===== config.mk =====
export PLATFORM = ihp-sg13g2
export DESIGN_NAME = bist_fail_logger
export DESIGN_NICKNAME = d
export VERILOG_FILES = /design/src/rtl/bist_fail_logger.sv
export SDC_FILE = /design/constraint.sdc
export NUM_CORES = 1
export LEC_CHECK = 0
export ABC_AREA = 1
export BUFFER_PORTS_ARGS = -buffer_cell sg13g2_buf_2
export CAP_MARGIN = 5
export CORE_UTILIZATION = 57
export DETAILED_ROUTE_END_ITERATION = 16
export PLACE_DENSITY = 0.79
export SLEW_MARGIN = 0
export SYNTH_ARGS = -nofsm -noshare
export SYNTH_HDL_FRONTEND = slang
export SYNTH_SLANG_ARGS = --single-unit

===== constraint.sdc =====
create_clock -name clk -period 1.78 [get_ports clk]
set_input_delay 0.267 -clock clk [delete_from_list [all_inputs] [get_ports clk]]
set_output_delay 0.267 -clock clk [all_outputs]
set_load 0.005 [all_outputs]

===== src/rtl/bist_fail_logger.sv =====
// Fail-capture log for the SRAM memory BIST.
// Holds up to DEPTH distinct failures in a first-word-fall-through FIFO. Also keeps a
// saturating fail counter, a sticky overflow flag and an IDLE/ARMED/DONE session FSM.
module bist_fail_logger #(
    parameter int unsigned ADDR_WIDTH = 8,
    parameter int unsigned WORD_WIDTH = 4,
    parameter int unsigned DEPTH      = 8
) (
    input  logic                      clk,
    input  logic                      rst,
    input  logic                      arm,
    input  logic                      clear,
    input  logic                      bist_done,
    input  logic                      fail,
    input  logic [ADDR_WIDTH-1:0]     fail_addr,
    input  logic [WORD_WIDTH-1:0]     fail_data,
    input  logic                      log_ready,
    output logic                      log_valid,
    output logic [ADDR_WIDTH-1:0]     log_addr,
    output logic [WORD_WIDTH-1:0]     log_data,
    output logic [$clog2(DEPTH):0]    log_count,
    output logic [15:0]               fail_count,
    output logic                      overflow,
    output logic [1:0]                state,
    output logic                      pass
);

    localparam int unsigned PTR_W   = $clog2(DEPTH);
    localparam int unsigned CNT_W   = PTR_W + 1;
    localparam int unsigned ENTRY_W = ADDR_WIDTH + WORD_WIDTH;

    typedef enum logic [1:0] {
        StIdle  = 2'd0,
        StArmed = 2'd1,
        StDone  = 2'd2
    } state_e;

    state_e                 state_q, state_d;
    logic [PTR_W-1:0]       wr_ptr_q, wr_ptr_d;
    logic [PTR_W-1:0]       rd_ptr_q, rd_ptr_d;
    logic [CNT_W-1:0]       count_q, count_d;
    logic [15:0]            fail_count_q, fail_count_d;
    logic                   overflow_q, overflow_d;
    logic [ADDR_WIDTH-1:0]  last_addr_q, last_addr_d;
    logic                   last_valid_q, last_valid_d;
    logic [ENTRY_W-1:0]     mem_q [DEPTH];

    logic                   capture;
    logic                   dup;
    logic                   push_want;
    logic                   full;
    logic                   push;
    logic                   pop;
    logic                   drop;
    logic [ENTRY_W-1:0]     head;

    // Capture/push/pop qualification; clear overrides everything in its cycle.
    always_comb begin
        capture   = (state_q == StArmed) && fail && !clear;
        dup       = last_valid_q && (fail_addr == last_addr_q);
        push_want = capture && !dup;
        full      = (count_q == CNT_W'(DEPTH));
        // Pop only when an entry was already presented, so an empty FIFO never pops.
        pop       = log_valid && log_ready && !clear;
        // A full FIFO still accepts a push when the head leaves in the same cycle.
        push      = push_want && (!full || pop);
        drop      = push_want && full && !pop;
    end

    // Session state machine: clear wins over arm and bist_done.
    always_comb begin
        state_d = state_q;
        if (clear) begin
            state_d = StIdle;
        end else begin
            unique case (state_q)
                StIdle:  if (arm)       state_d = StArmed;
                StArmed: if (bist_done) state_d = StDone;
                StDone:  state_d = StDone;
                default: state_d = StIdle;
            endcase
        end
    end

    // FIFO pointers and occupancy.
    always_comb begin
        wr_ptr_d = wr_ptr_q;
        rd_ptr_d = rd_ptr_q;
        count_d  = count_q;
        if (clear) begin
            wr_ptr_d = '0;
            rd_ptr_d = '0;
            count_d  = '0;
        end else begin
            if (push) wr_ptr_d = wr_ptr_q + PTR_W'(1);
            if (pop)  rd_ptr_d = rd_ptr_q + PTR_W'(1);
            unique case ({push, pop})
                2'b10:   count_d = count_q + CNT_W'(1);
                2'b01:   count_d = count_q - CNT_W'(1);
                default: count_d = count_q;
            endcase
        end
    end

    // Fail counter, overflow flag and duplicate-filter register.
    always_comb begin
        fail_count_d = fail_count_q;
        overflow_d   = overflow_q;
        last_addr_d  = last_addr_q;
        last_valid_d = last_valid_q;
        if (clear) begin
            fail_count_d = '0;
            overflow_d   = 1'b0;
            last_addr_d  = '0;
            last_valid_d = 1'b0;
        end else begin
            if (capture && (fail_count_q != 16'hFFFF)) begin
                fail_count_d = fail_count_q + 16'd1;
            end
            if (drop) begin
                overflow_d = 1'b1;
            end
            // Dropped entries were never pushed, so they do not update the filter.
            if (push) begin
                last_addr_d  = fail_addr;
                last_valid_d = 1'b1;
            end
        end
    end

    // Control and status registers.
    always_ff @(posedge clk or negedge rst) begin
        if (!rst) begin
            state_q      <= StIdle;
            wr_ptr_q     <= '0;
            rd_ptr_q     <= '0;
            count_q      <= '0;
            fail_count_q <= '0;
            overflow_q   <= 1'b0;
            last_addr_q  <= '0;
            last_valid_q <= 1'b0;
        end else begin
            state_q      <= state_d;
            wr_ptr_q     <= wr_ptr_d;
            rd_ptr_q     <= rd_ptr_d;
            count_q      <= count_d;
            fail_count_q <= fail_count_d;
            overflow_q   <= overflow_d;
            last_addr_q  <= last_addr_d;
            last_valid_q <= last_valid_d;
        end
    end

    // Log storage; contents are don't-care until written, outputs are masked when empty.
    always_ff @(posedge clk) begin
        if (push) begin
            mem_q[wr_ptr_q] <= {fail_addr, fail_data};
        end
    end

    // Read port and status outputs.
    always_comb begin
        head       = mem_q[rd_ptr_q];
        log_valid  = (count_q != '0);
        log_addr   = log_valid ? head[ENTRY_W-1:WORD_WIDTH] : '0;
        log_data   = log_valid ? head[WORD_WIDTH-1:0] : '0;
        log_count  = count_q;
        fail_count = fail_count_q;
        overflow   = overflow_q;
        state      = state_q;
        pass       = (state_q == StDone) && (fail_count_q == 16'd0);
    end

endmodule


==> metrics.txt, run 1 <==
# TYPE chip_impl_metric gauge
chip_impl_metric{name="numClockSinks",unit=""} 134
chip_impl_metric{name="drt_pass1_iterations",unit=""} 4
chip_impl_metric{name="r2r.worst_path.cells",unit=""} 13
chip_impl_metric{name="final.setup_skew",unit="ns"} 0.00922
chip_impl_metric{name="grt.total_usage",unit=""} 0.0972
chip_impl_metric{name="cts-root-to-sink-buffers",unit=""} 3
chip_impl_info{name="ys_dominant_reg_cell",value="sg13g2_dfrbpq_1"} 1
chip_impl_metric{name="ctsHtreeMaxLevel",unit=""} 5
chip_impl_info{name="tritoncts_clock_tree",value="built"} 1
chip_impl_metric{name="synthesis.yosys.warnings",unit=""} 1
chip_impl_metric{name="hpwl",unit="um"} 17100
chip_impl_info{name="hold_path.startpoint",value="fail_data[2]"} 1
chip_impl_info{name="run_status",value="complete, but fails checks"} 1
chip_impl_info{name="critical_path.most_common_cell",value="sg13g2_nand2_2"} 1
chip_impl_metric{name="signal_arrival_time_at_the_worst_endpoint",unit="ns"} 1.96
chip_impl_metric{name="final_period_minus_worst_setup_slack",unit="ns"} 1.71
chip_impl_info{name="yosysTopAreaCell",value="sg13g2_dfrbpq_1"} 1
chip_impl_metric{name="synth.avg_cell_area",unit="um^2"} 15.5
chip_impl_metric{name="dieHeight",unit="um"} 181
chip_impl_info{name="ctsRootBufferMaster",value="sg13g2_buf_8"} 1
chip_impl_metric{name="number_of_global_route_vias_before_repair",unit=""} 6013
chip_impl_metric{name="fraction_of_the_cycle_the_final_worst_path_needs",unit=""} 0.962
chip_impl_metric{name="path_max_fanout",unit=""} 7
chip_impl_info{name="cp_top_family",value="simple AND/OR/NAND/NOR gates"} 1
chip_impl_metric{name="finalHoldViolCount",unit=""} 0
chip_impl_info{name="final_cell_mix",value="131 x sg13g2_o21ai_1, 131 x sg13g2_nand2_1, 131 x sg13g2_dfrbpq_1"} 1
chip_impl_metric{name="antenna_violations_before_repair",unit=""} 0
chip_impl_info{name="synthTopCellsByArea",value="sg13g2_dfrbpq_1 54%, sg13g2_o21ai_1 9.7%, sg13g2_nand2_1 8.2%, sg13g2_a21oi_1 3.9%, sg13g2_inv_1 3.2%"} 1
chip_impl_metric{name="layout-drive-gt1-share",unit=""} 0.172
chip_impl_metric{name="design.final.nets",unit=""} 1057
chip_impl_metric{name="finalMaxSlewViolations",unit=""} 0
chip_impl_metric{name="cts.clk_slew.worst_paths",unit="ns"} 0.03
chip_impl_metric{name="drt-vias-per-instance",unit=""} 5.62
chip_impl_metric{name="netlist_area",unit="um^2"} 12200
chip_impl_metric{name="worst_pin_slew",unit="ns"} 0.245
chip_impl_metric{name="p_leak",unit="uW"} 0.454
chip_impl_metric{name="dp_slack",unit="ns"} 0.0658
chip_impl_metric{name="synth-seq-area-share",unit=""} 0.538
chip_impl_metric{name="die-area",unit="um^2"} 32900
chip_impl_metric{name="timing.slew.headroom",unit=""} 0.902
chip_impl_metric{name="critical_path_required",unit="ns"} 2.02
chip_impl_metric{name="fanout_violations",unit=""} 1
chip_impl_metric{name="path_depth",unit=""} 13
chip_impl_metric{name="gp_congestion",unit=""} 0.521
chip_impl_metric{name="wirelength",unit="um"} 23500
chip_impl_metric{name="hold-path-cell-count",unit=""} 3
chip_impl_info{name="hold_path.class",value="primary input to flop"} 1
chip_impl_metric{name="taps",unit=""} 0
chip_impl_metric{name="initialDrtViolationCount",unit=""} 295
chip_impl_metric{name="numCtsBuffers",unit=""} 49
chip_impl_metric{name="timing.final.ws_setup",unit="ns"} 0.0683
chip_impl_metric{name="overflow",unit=""} 0
chip_impl_metric{name="num_rows",unit=""} 38
chip_impl_info{name="timing.critical_path.cells",value="nand2_2 -> nor3_2 -> nand2_2 -> nor2b_2 -> nand2_2 -> nor3_2 -> nand3_1 -> nor4_2 -> nand3_1 -> nand2_2 -> buf_8 -> nand2_2 -> nand2_2"} 1
chip_impl_metric{name="worst_supply_voltage_drop_on_vdd",unit="mV"} 8.39
chip_impl_metric{name="global_route_wire_length_before_repair",unit="um"} 37500
chip_impl_metric{name="critical-path-max-stage-delay",unit="ns"} 0.21
chip_impl_metric{name="drc_errors",unit=""} 0
chip_impl_info{name="worstSetupStartpoint",value="fail_count[1]"} 1
chip_impl_metric{name="power.density",unit="nW/um^2"} 641
chip_impl_metric{name="synth.top_cell.area_share",unit=""} 0.538
chip_impl_metric{name="timing.final.setup_violations",unit=""} 0
chip_impl_info{name="regToRegStartpoint",value="fail_count[1]"} 1
chip_impl_info{name="critPathSlowestCell",value="sg13g2_nand3_1"} 1
chip_impl_info{name="worst-setup-path-type",value="flop to flop"} 1
chip_impl_metric{name="postSynthRegisterBits",unit=""} 134
chip_impl_metric{name="port-buffer-count",unit=""} 55
chip_impl_metric{name="path_buf_inv",unit=""} 1
chip_impl_metric{name="vias",unit=""} 5852
chip_impl_info{name="failed_checks",value="max-fanout violations"} 1
chip_impl_metric{name="latest_clock_arrival_within_the_worst_skew_pair",unit="ns"} 0.37
chip_impl_metric{name="syn-instance-count",unit=""} 788
chip_impl_info{name="worstSetupEndpointType",value="flop"} 1
chip_impl_metric{name="core_region_area",unit="um^2"} 21000
chip_impl_metric{name="fp.dieW",unit="um"} 181
chip_impl_metric{name="areaGrowthSynthToFinish",unit="%"} 26.1
chip_impl_metric{name="routed_wire_length_per_instance",unit="um"} 22.6
chip_impl_metric{name="ys_types",unit=""} 33
chip_impl_metric{name="largest_net_degree_at_the_start_of_global_routing",unit=""} 17
chip_impl_metric{name="count_of_boundary_i_o_pins",unit=""} 56
chip_impl_metric{name="hold_ws",unit="ns"} 0.0994
chip_impl_metric{name="start_util",unit=""} 0.582
chip_impl_metric{name="max_freq",unit="MHz"} 584
chip_impl_metric{name="num_antenna_cells",unit=""} 0
chip_impl_metric{name="antenna_violating_nets_post_route",unit=""} 0
chip_impl_info{name="critical_path.startpoint_type",value="flop"} 1
chip_impl_metric{name="cap_viol_max_count",unit=""} 0
## per-layer routing
metal / vias up / wire, um / GRT usage
Metal2: 2625 / 12200 / 0.237
Metal5: - / 47 / 0
Metal3: 109 / 10600 / 0.160
Metal4: 3 / 659 / 0
Metal1: 3115 / - / -
## synthesized netlist by cell type (all sizes together) (2+ instances only)
cell type,number
a21oi,52
nand3,36
xnor2,5
dfrbpq,134
nand3b,2
nand2b,25
a221oi,2
nand4,3
nor2,55
nor3,22
nand2,162
mux2,12
nor4,2
a21o,12
buf,42
nor2b,6
a22oi,6
o21ai,131
inv,74
## worst register-to-register path, stage delays in order, from the launching register on
cell and delay, ns:
sg13g2_dfrbpq_2 0.20, sg13g2_nand2_2 0.07, sg13g2_nor3_2 0.14, sg13g2_nand2_2 0.08, sg13g2_nor2b_2 0.08, sg13g2_nand2_2 0.07, sg13g2_nor3_2 0.11, sg13g2_nand3_1 0.13
sg13g2_nor4_2 0.20, sg13g2_nand3_1 0.21, sg13g2_nand2_2 0.10, sg13g2_buf_8 0.10, sg13g2_nand2_2 0.05, sg13g2_nand2_2 0.03
## flip-flops by register name, summed over array words and instances, names as in the netlist, 2 cells and up
name	cells
fail_count	16
last_addr_q	8
log_count	4
mem_q	96
rd_ptr_q	3
state	2
wr_ptr_q	3
## layout make-up
class | instances | area (um^2)
timing repair buffer | 146 | 1290
clock inverter | 6 | 32.7
tie | 96 | 697
inverter | 74 | 414
fill | 942 | 5570
multi-input combinational | 537 | 4880
clock buffer | 49 | 1500
sequential | 134 | 6570
## final timing paths
| path | end | slack (ns) |
|---|---|---|
| max in group asynchronous | rd_ptr_q[1] | 1.18 |
| max reg2reg | fail_count[9] | 0.07 |
| min | mem_q[7][2] | 0.1 |
| max | fail_count[9] | 0.07 |
| min reg2reg | mem_q[3][11] | 0.28 |
| min in group asynchronous | fail_count[1] | 0.13 |
## power by group
part / internal, uW / switching (uW)
clock: 2670 / 1120
combinational: 555 / 828
sequential: 4550 / 143
total: 7770 / 2090
## kinds of logic (layout without fill, tap and decap cells)
| kind of cell | Yosys count | in the layout | share of synthesized area |
|---|---|---|---|
| and+or+nand+nor | 316 | 316 | 0.216 |
| AOI/OAI and AO/OA | 203 | 203 | 0.156 |
| DFF | 134 | 134 | 0.538 |
| buffers and inverters | 116 | 275 | 0.0638 |
| muxes | 12 | 12 | 0.0178 |
| xor gates and xnor gates | 6 | 6 | 0.00714 |
| other | 1 | 96 | 0.000595 |
## metrics by stage
step	TNS [ns]	area, um^2	total power (uW)	std cells	utilization
after floorplan	0	12900	5490	883	-
after global placement	0	13700	6020	977	0.652
after detailed placement	0	13700	6040	977	0.652
after CTS	0	15200	9840	1032	0.726
after global routing	-0.129	15400	10200	1042	0.734
final	0	15400	9860	1042	0.734
## what timing repair did
action,4_1_cts,5_1_grt
setup buffers,0,10
pin swaps,0,6
endpoints found under the setup margin,3,105
gates resized for setup,2,30
hold buffers,0,0
No activity file was read; power rests on OpenSTA's default activity.
==> run 2, diff against run 1 <==
- MAX_ROUTING_LAYER: not set -> Metal4
- PLACE_DENSITY: 0.79 -> 0.87
==> metrics.txt, run 2 (synthesized netlist as in run 1, its figures left out) <==
# TYPE chip_impl_metric gauge
chip_impl_info{name="run_status",value="complete, but fails checks"} 1
chip_impl_metric{name="antenna_violating_nets_post_route",unit=""} 0
chip_impl_metric{name="r2r.worst_path.cells",unit=""} 13
chip_impl_metric{name="largest_register_ffs",unit=""} 96
chip_impl_info{name="ctsRootBufferMaster",value="sg13g2_buf_8"} 1
chip_impl_metric{name="final.setup_skew",unit="ns"} 0.00820
chip_impl_metric{name="hpwl",unit="um"} 17200
chip_impl_metric{name="drt-vias-per-instance",unit=""} 5.76
chip_impl_info{name="tritoncts_clock_tree",value="built"} 1
chip_impl_info{name="failed_checks",value="max-fanout violations"} 1
chip_impl_metric{name="cts.clk_slew.worst_paths",unit="ns"} 0.02
chip_impl_metric{name="initialDrtViolationCount",unit=""} 533
chip_impl_metric{name="final_period_minus_worst_setup_slack",unit="ns"} 1.69
chip_impl_metric{name="max_freq",unit="MHz"} 592
chip_impl_info{name="timing.critical_path.cells",value="nor2_2 -> buf_2 -> o21ai_1 -> a21oi_1 -> nor2_1 -> a21oi_1 -> buf_2"} 1
chip_impl_info{name="hold_path.class",value="primary input to flop"} 1
chip_impl_metric{name="final_standard_cell_utilization_of_the_core",unit=""} 0.738
chip_impl_metric{name="num_rows",unit=""} 38
chip_impl_metric{name="fp.dieW",unit="um"} 181
chip_impl_metric{name="stdcell_area",unit="um^2"} 15500
chip_impl_metric{name="gp_congestion",unit=""} 0.668
chip_impl_metric{name="fraction_of_the_cycle_the_final_worst_path_needs",unit=""} 0.949
chip_impl_metric{name="core_region_area",unit="um^2"} 21000
chip_impl_metric{name="port-buffer-count",unit=""} 55
chip_impl_metric{name="design.final.nets",unit=""} 1066
chip_impl_metric{name="finalMaxSlewViolations",unit=""} 0
chip_impl_metric{name="fanout_violations",unit=""} 1
chip_impl_metric{name="ctsHtreeMaxLevel",unit=""} 5
chip_impl_metric{name="numClockSinks",unit=""} 134
chip_impl_metric{name="count_of_boundary_i_o_pins",unit=""} 56
chip_impl_metric{name="path_max_fanout",unit=""} 8
chip_impl_metric{name="multiInputGateArea",unit="um^2"} 4890
chip_impl_metric{name="worst_pin_slew",unit="ns"} 0.230
chip_impl_info{name="final_cell_mix",value="131 x sg13g2_o21ai_1, 131 x sg13g2_nand2_1, 130 x sg13g2_dfrbpq_1"} 1
chip_impl_metric{name="largest_net_degree_at_the_start_of_global_routing",unit=""} 17
chip_impl_metric{name="antenna_violations_before_repair",unit=""} 0
chip_impl_info{name="reg2reg_to",value="fail_count[1]"} 1
chip_impl_metric{name="drc_errors",unit=""} 0
chip_impl_info{name="worst-setup-path-type",value="flop to primary output"} 1
chip_impl_metric{name="wirelength",unit="um"} 25100
chip_impl_metric{name="cts-root-to-sink-buffers",unit=""} 3
chip_impl_metric{name="cap_viol_max_count",unit=""} 0
chip_impl_metric{name="drt_pass1_iterations",unit=""} 5
chip_impl_info{name="worstSetupStartpoint",value="rd_ptr_q[1]"} 1
chip_impl_info{name="regToRegStartpoint",value="fail_count[3]"} 1
chip_impl_metric{name="overflow",unit=""} 0
chip_impl_info{name="critPathSlowestCell",value="sg13g2_dfrbpq_1"} 1
chip_impl_metric{name="routed_wire_length_per_instance",unit="um"} 23.9
chip_impl_metric{name="hold_ws",unit="ns"} 0.0879
chip_impl_metric{name="timing.final.setup_violations",unit=""} 0
chip_impl_metric{name="cts_hold_buffers",unit=""} 0
chip_impl_metric{name="power.density",unit="nW/um^2"} 642
chip_impl_metric{name="finalHoldViolCount",unit=""} 0
chip_impl_metric{name="taps",unit=""} 0
chip_impl_metric{name="start_util",unit=""} 0.582
chip_impl_info{name="worstHoldEndpoint",value="mem_q[7][2]"} 1
chip_impl_metric{name="worst_supply_voltage_drop_on_vdd",unit="mV"} 13.0
chip_impl_metric{name="setup-tns-final",unit="ns"} 0
chip_impl_metric{name="num_antenna_cells",unit=""} 0
chip_impl_metric{name="rrSetupSlack",unit="ns"} 0.09
chip_impl_info{name="critical_path.startpoint_type",value="flop"} 1
chip_impl_metric{name="number_of_global_route_vias_before_repair",unit=""} 5905
chip_impl_metric{name="signal_arrival_time_at_the_worst_endpoint",unit="ns"} 1.42
chip_impl_metric{name="fillers",unit=""} 884
chip_impl_metric{name="vias",unit=""} 6059
chip_impl_info{name="hold_path.startpoint",value="fail_data[2]"} 1
chip_impl_metric{name="global_route_wire_length_before_repair",unit="um"} 38400
chip_impl_metric{name="timing.slew.headroom",unit=""} 0.908
chip_impl_info{name="worstSetupEndpointType",value="primary output"} 1
chip_impl_metric{name="areaGrowthSynthToFinish",unit="%"} 26.9
chip_impl_metric{name="critical-path-max-stage-delay",unit="ns"} 0.22
chip_impl_metric{name="numCtsBuffers",unit=""} 49
chip_impl_metric{name="layout-drive-gt1-share",unit=""} 0.183
chip_impl_metric{name="latest_clock_arrival_within_the_worst_skew_pair",unit="ns"} 0.36
chip_impl_info{name="regMostFlops",value="mem_q"} 1
chip_impl_metric{name="critical_path_required",unit="ns"} 1.51
chip_impl_metric{name="grt.total_usage",unit=""} 0.139
chip_impl_metric{name="p_leak",unit="uW"} 0.459
chip_impl_metric{name="dieHeight",unit="um"} 181
chip_impl_metric{name="area.sequential",unit="um^2"} 6570
chip_impl_metric{name="design_power_total",unit="uW"} 9940
chip_impl_metric{name="hold-path-cell-count",unit=""} 3
chip_impl_metric{name="placedInstanceArea",unit="um^2"} 13600
chip_impl_metric{name="die-area",unit="um^2"} 32900
run 2: cell types whose count changed in the layout (fill, tap and decap cells not counted):
cell             previous run  this run
sg13g2_nor2_1              52        50
sg13g2_dfrbpq_2             3         4
sg13g2_inv_1               76        75
sg13g2_buf_4                4         3
sg13g2_dfrbpq_1           131       130
sg13g2_buf_2               73        83
sg13g2_nor2_2               3         5
sg13g2_inv_4                1         2
run 2: layout make-up:
cell class / count / share of cell area
sequential: 134 / 0.425
multi-input combinational: 537 / 0.316
clock buffer: 49 / 0.0972
timing repair buffer: 155 / 0.0880
tie: 96 / 0.0450
inverter: 74 / 0.0271
clock inverter: 6 / 0.00211
run 2: critical path, delay by kind of cell, from the launching register on:
family | cells | cell delay (ns)
buffers and inverters | 2 | 0.31
AO/OA/AOI/OAI | 3 | 0.28
AND/OR/NAND/NOR | 2 | 0.24
flip-flops | 1 | 0.22
run 2: stage by stage:
step                      instances  setup slack [ns]
after floorplan                 883             0.201
after global placement          977            0.0637
after detailed placement        977           0.00709
after CTS                      1033           0.00948
after global routing           1051           -0.0208
final                          1051            0.0915
run 2: layer usage:
metal | vias up | track usage | wire [um]
Metal5 | - | - | 0
Metal4 | 0 | 0.00697 | 1530
Metal3 | 249 | 0.149 | 10300
Metal2 | 2679 | 0.260 | 13300
Metal1 | 3131 | - | -
run 2: worst max-delay path by stage:
stage                           to  slack [ns]  cells past startpoint
floorplan            fail_count[9]        0.20                     14
global placement    fail_count[14]        0.06                     13
CTS                    log_addr[1]       0.009                      8
finish                 log_addr[2]        0.09                      7
global route         fail_count[8]       -0.02                     12
detailed placement  fail_count[14]       0.007                     13
run 2: where the power goes:
group	internal, uW	switching [uW]
logic	585	887
clock network	2670	1100
registers	4550	151
total	7800	2140
run 2: what timing repair did:
item | in CTS | in global routing
resized for setup | 11 | 38
pin swaps | 1 | 10
setup buffers | 1 | 19
endpoints found under the setup margin | 14 | 111
==> run 3, diff against run 2 <==
- CORE_UTILIZATION: 57 -> 35
- PLACE_DENSITY: 0.87 -> 0.6
==> metrics.txt, run 3 (synthesized netlist as in run 1, its figures left out) <==
# TYPE chip_impl_metric gauge
chip_impl_info{name="worst-setup-path-type",value="flop to primary output"} 1
chip_impl_metric{name="wirelength",unit="um"} 24200
chip_impl_info{name="run_status",value="complete, but fails checks"} 1
chip_impl_metric{name="initialDrtViolationCount",unit=""} 229
chip_impl_metric{name="design.final.nets",unit=""} 1069
chip_impl_metric{name="power.share.switching",unit=""} 0.214
chip_impl_metric{name="internal_power",unit="uW"} 7790
chip_impl_metric{name="dpl.cell_count",unit=""} 986
chip_impl_metric{name="final_period_minus_worst_setup_slack",unit="ns"} 1.67
chip_impl_metric{name="global_route_wire_length_before_repair",unit="um"} 38400
chip_impl_metric{name="multiInputGateArea",unit="um^2"} 4860
chip_impl_metric{name="signal_arrival_time_at_the_worst_endpoint",unit="ns"} 1.40
chip_impl_metric{name="port-buffer-count",unit=""} 55
chip_impl_metric{name="largest_register_ffs",unit=""} 96
chip_impl_metric{name="numCtsBuffers",unit=""} 49
chip_impl_metric{name="cap_viol_max_count",unit=""} 0
chip_impl_metric{name="power.sequential.fraction",unit=""} 0.472
chip_impl_metric{name="timing.final.ws_setup",unit="ns"} 0.112
chip_impl_metric{name="finalMaxSlewViolations",unit=""} 0
chip_impl_info{name="timing.critical_path.cells",value="inv_2 -> nor2_2 -> buf_4 -> buf_4 -> a22oi_1 -> a21oi_1 -> buf_2"} 1
chip_impl_metric{name="ctsHtreeMaxLevel",unit=""} 5
chip_impl_metric{name="largest_net_degree_at_the_start_of_global_routing",unit=""} 17
chip_impl_metric{name="drc_errors",unit=""} 0
chip_impl_info{name="failed_checks",value="max-fanout violations"} 1
chip_impl_info{name="critical_path.startpoint_type",value="flop"} 1
chip_impl_metric{name="critical-path-max-stage-delay",unit="ns"} 0.22
chip_impl_metric{name="worst_supply_voltage_drop_on_vdd",unit="mV"} 8.09
chip_impl_metric{name="power.density",unit="nW/um^2"} 639
chip_impl_metric{name="drt-vias-per-instance",unit=""} 5.42
chip_impl_metric{name="area.sequential",unit="um^2"} 6570
chip_impl_metric{name="count_of_boundary_i_o_pins",unit=""} 56
chip_impl_metric{name="antenna_violating_nets_post_route",unit=""} 0
chip_impl_metric{name="critical_path_required",unit="ns"} 1.51
chip_impl_metric{name="die-area",unit="um^2"} 49100
chip_impl_info{name="hold_path.class",value="primary input to flop"} 1
chip_impl_info{name="critPathSlowestCell",value="sg13g2_dfrbpq_1"} 1
chip_impl_info{name="regMostFlops",value="mem_q"} 1
chip_impl_metric{name="gp_congestion",unit=""} 0.643
chip_impl_metric{name="areaGrowthSynthToFinish",unit="%"} 27.2
chip_impl_metric{name="antenna_violations_before_repair",unit=""} 0
chip_impl_metric{name="rrSetupSlack",unit="ns"} 0.12
chip_impl_metric{name="cts_hold_buffers",unit=""} 0
chip_impl_metric{name="p_leak",unit="uW"} 1.27
chip_impl_metric{name="timing.final.setup_violations",unit=""} 0
chip_impl_metric{name="latest_clock_arrival_within_the_worst_skew_pair",unit="ns"} 0.37
chip_impl_metric{name="max_freq",unit="MHz"} 600
chip_impl_metric{name="stdcell_area",unit="um^2"} 15500
chip_impl_info{name="tritoncts_clock_tree",value="built"} 1
chip_impl_metric{name="num_antenna_cells",unit=""} 0
chip_impl_metric{name="taps",unit=""} 0
chip_impl_metric{name="number_of_global_route_vias_before_repair",unit=""} 6015
chip_impl_info{name="critical_path.most_common_cell",value="sg13g2_buf_4"} 1
chip_impl_metric{name="drt_pass1_iterations",unit=""} 4
chip_impl_metric{name="overflow",unit=""} 0
chip_impl_metric{name="net-switching-power",unit="uW"} 2120
chip_impl_metric{name="clockPowerShare",unit=""} 0.384
chip_impl_metric{name="routed_wire_length_per_instance",unit="um"} 22.9
chip_impl_metric{name="numClockSinks",unit=""} 134
chip_impl_metric{name="path_max_fanout",unit=""} 7
chip_impl_metric{name="final.setup_skew",unit="ns"} 0.0114
chip_impl_metric{name="hold_ws",unit="ns"} 0.0690
chip_impl_info{name="layout.cells.most_common",value="sg13g2_nand2_1"} 1
chip_impl_metric{name="fillers",unit=""} 2112
chip_impl_metric{name="start_util",unit=""} 0.354
chip_impl_metric{name="num_rows",unit=""} 49
chip_impl_info{name="grt_setup_unrepaired",value="yes"} 1
chip_impl_metric{name="hpwl",unit="um"} 17800
chip_impl_metric{name="cts-root-to-sink-buffers",unit=""} 3
chip_impl_metric{name="core_region_area",unit="um^2"} 34500
chip_impl_metric{name="cts.clk_slew.worst_paths",unit="ns"} 0.02
chip_impl_metric{name="dp_slack",unit="ns"} 0.0458
chip_impl_metric{name="placedInstanceArea",unit="um^2"} 13800
chip_impl_metric{name="timing.slew.headroom",unit=""} 0.862
chip_impl_info{name="ctsRootBufferMaster",value="sg13g2_buf_8"} 1
chip_impl_metric{name="fp.dieW",unit="um"} 222
chip_impl_metric{name="layout-drive-gt1-share",unit=""} 0.176
chip_impl_metric{name="vias",unit=""} 5712
chip_impl_metric{name="worst_pin_slew",unit="ns"} 0.347
chip_impl_metric{name="finalHoldViolCount",unit=""} 0
chip_impl_info{name="final_cell_mix",value="135 x sg13g2_nand2_1, 131 x sg13g2_o21ai_1, 131 x sg13g2_dfrbpq_1"} 1
chip_impl_metric{name="dieHeight",unit="um"} 222
chip_impl_metric{name="fraction_of_the_cycle_the_final_worst_path_needs",unit=""} 0.937
chip_impl_info{name="worstSetupEndpointType",value="primary output"} 1
chip_impl_metric{name="comb_power_share",unit=""} 0.145
chip_impl_metric{name="layoutNonFillerInstCount",unit=""} 1054
chip_impl_metric{name="grt.total_usage",unit=""} 0.0935
chip_impl_metric{name="fanout_violations",unit=""} 1
-- run 3: changes by cell type in the layout (fill, tap and decap cells not counted), moves of 2 or more --
cell | before | now
sg13g2_buf_1 | 65 | 67
sg13g2_buf_2 | 83 | 73
sg13g2_buf_4 | 3 | 15
sg13g2_inv_2 | 3 | 5
sg13g2_inv_4 | 2 | 0
sg13g2_nand2_1 | 131 | 135
sg13g2_nand2_2 | 31 | 27
sg13g2_nor2_1 | 50 | 52
sg13g2_nor2_2 | 5 | 3
-- run 3: per-stage QoR --
step / setup TNS [ns] / util / power [uW]
after floorplan: 0 / - / 5490
after global placement: 0 / 0.400 / 6090
after detailed placement: 0 / 0.400 / 6100
after CTS: 0 / 0.445 / 9920
after global routing: -0.910 / 0.450 / 10300
final: 0 / 0.450 / 9910
-- run 3: metal layers --
| metal | up-vias | GRT usage | wire length (um) |
|---|---|---|---|
| Metal5 | - | - | 0 |
| Metal4 | 0 | 0 | 132 |
| Metal3 | 37 | 0.116 | 11300 |
| Metal2 | 2538 | 0.159 | 12700 |
| Metal1 | 3137 | - | - |
-- run 3: area by class of cell --
class | count | share of cell area
clock buffer | 49 | 0.0969
clock inverter | 6 | 0.00210
inverter | 74 | 0.0265
multi-input combinational | 537 | 0.313
sequential | 134 | 0.423
tie | 96 | 0.0449
timing repair buffer | 158 | 0.0926
-- run 3: worst paths after layout --
| path | endpoint | startpoint | depth (start not counted) |
|---|---|---|---|
| min in group asynchronous | fail_count[3] | rst | 1 |
| worst min-delay path | mem_q[7][2] | fail_data[2] | 3 |
| worst max-delay path | log_addr[5] | rd_ptr_q[0] | 7 |
| worst min register to register | mem_q[5][3] | mem_q[5][3] | 2 |
| worst max register to register | mem_q[2][9] | log_count[1] | 12 |
| max in group asynchronous | log_count[3] | rst | 3 |
-- run 3: repair_timing --
item / in CTS / in global routing
pin swaps: 0 / 3
setup buffers: 0 / 13
cloned: 0 / 0
resized for setup: 8 / 25
endpoints found under the setup margin: 12 / 79
-- run 3: critical path, delay by kind of cell, from the launching register on --
| family | cells | cell delay [ns] |
|---|---|---|
| AOI/OAI and AO/OA | 2 | 0.25 |
| DFF | 1 | 0.22 |
| and+or+nand+nor | 1 | 0.08 |
| buffers and inverters | 4 | 0.48 |
-- run 3: power groups by stage --
| stage | clock network [uW] | logic (uW) | registers (uW) |
|---|---|---|---|
| 2_1_floorplan | 0 | 810 | 4680 |
| 3_3_place_gp | 0 | 1390 | 4700 |
| 3_5_place_dp | 0 | 1390 | 4710 |
| 4_1_cts | 3830 | 1410 | 4680 |
| 5_1_grt | 4000 | 1630 | 4700 |
| 6_report | 3800 | 1430 | 4680 |
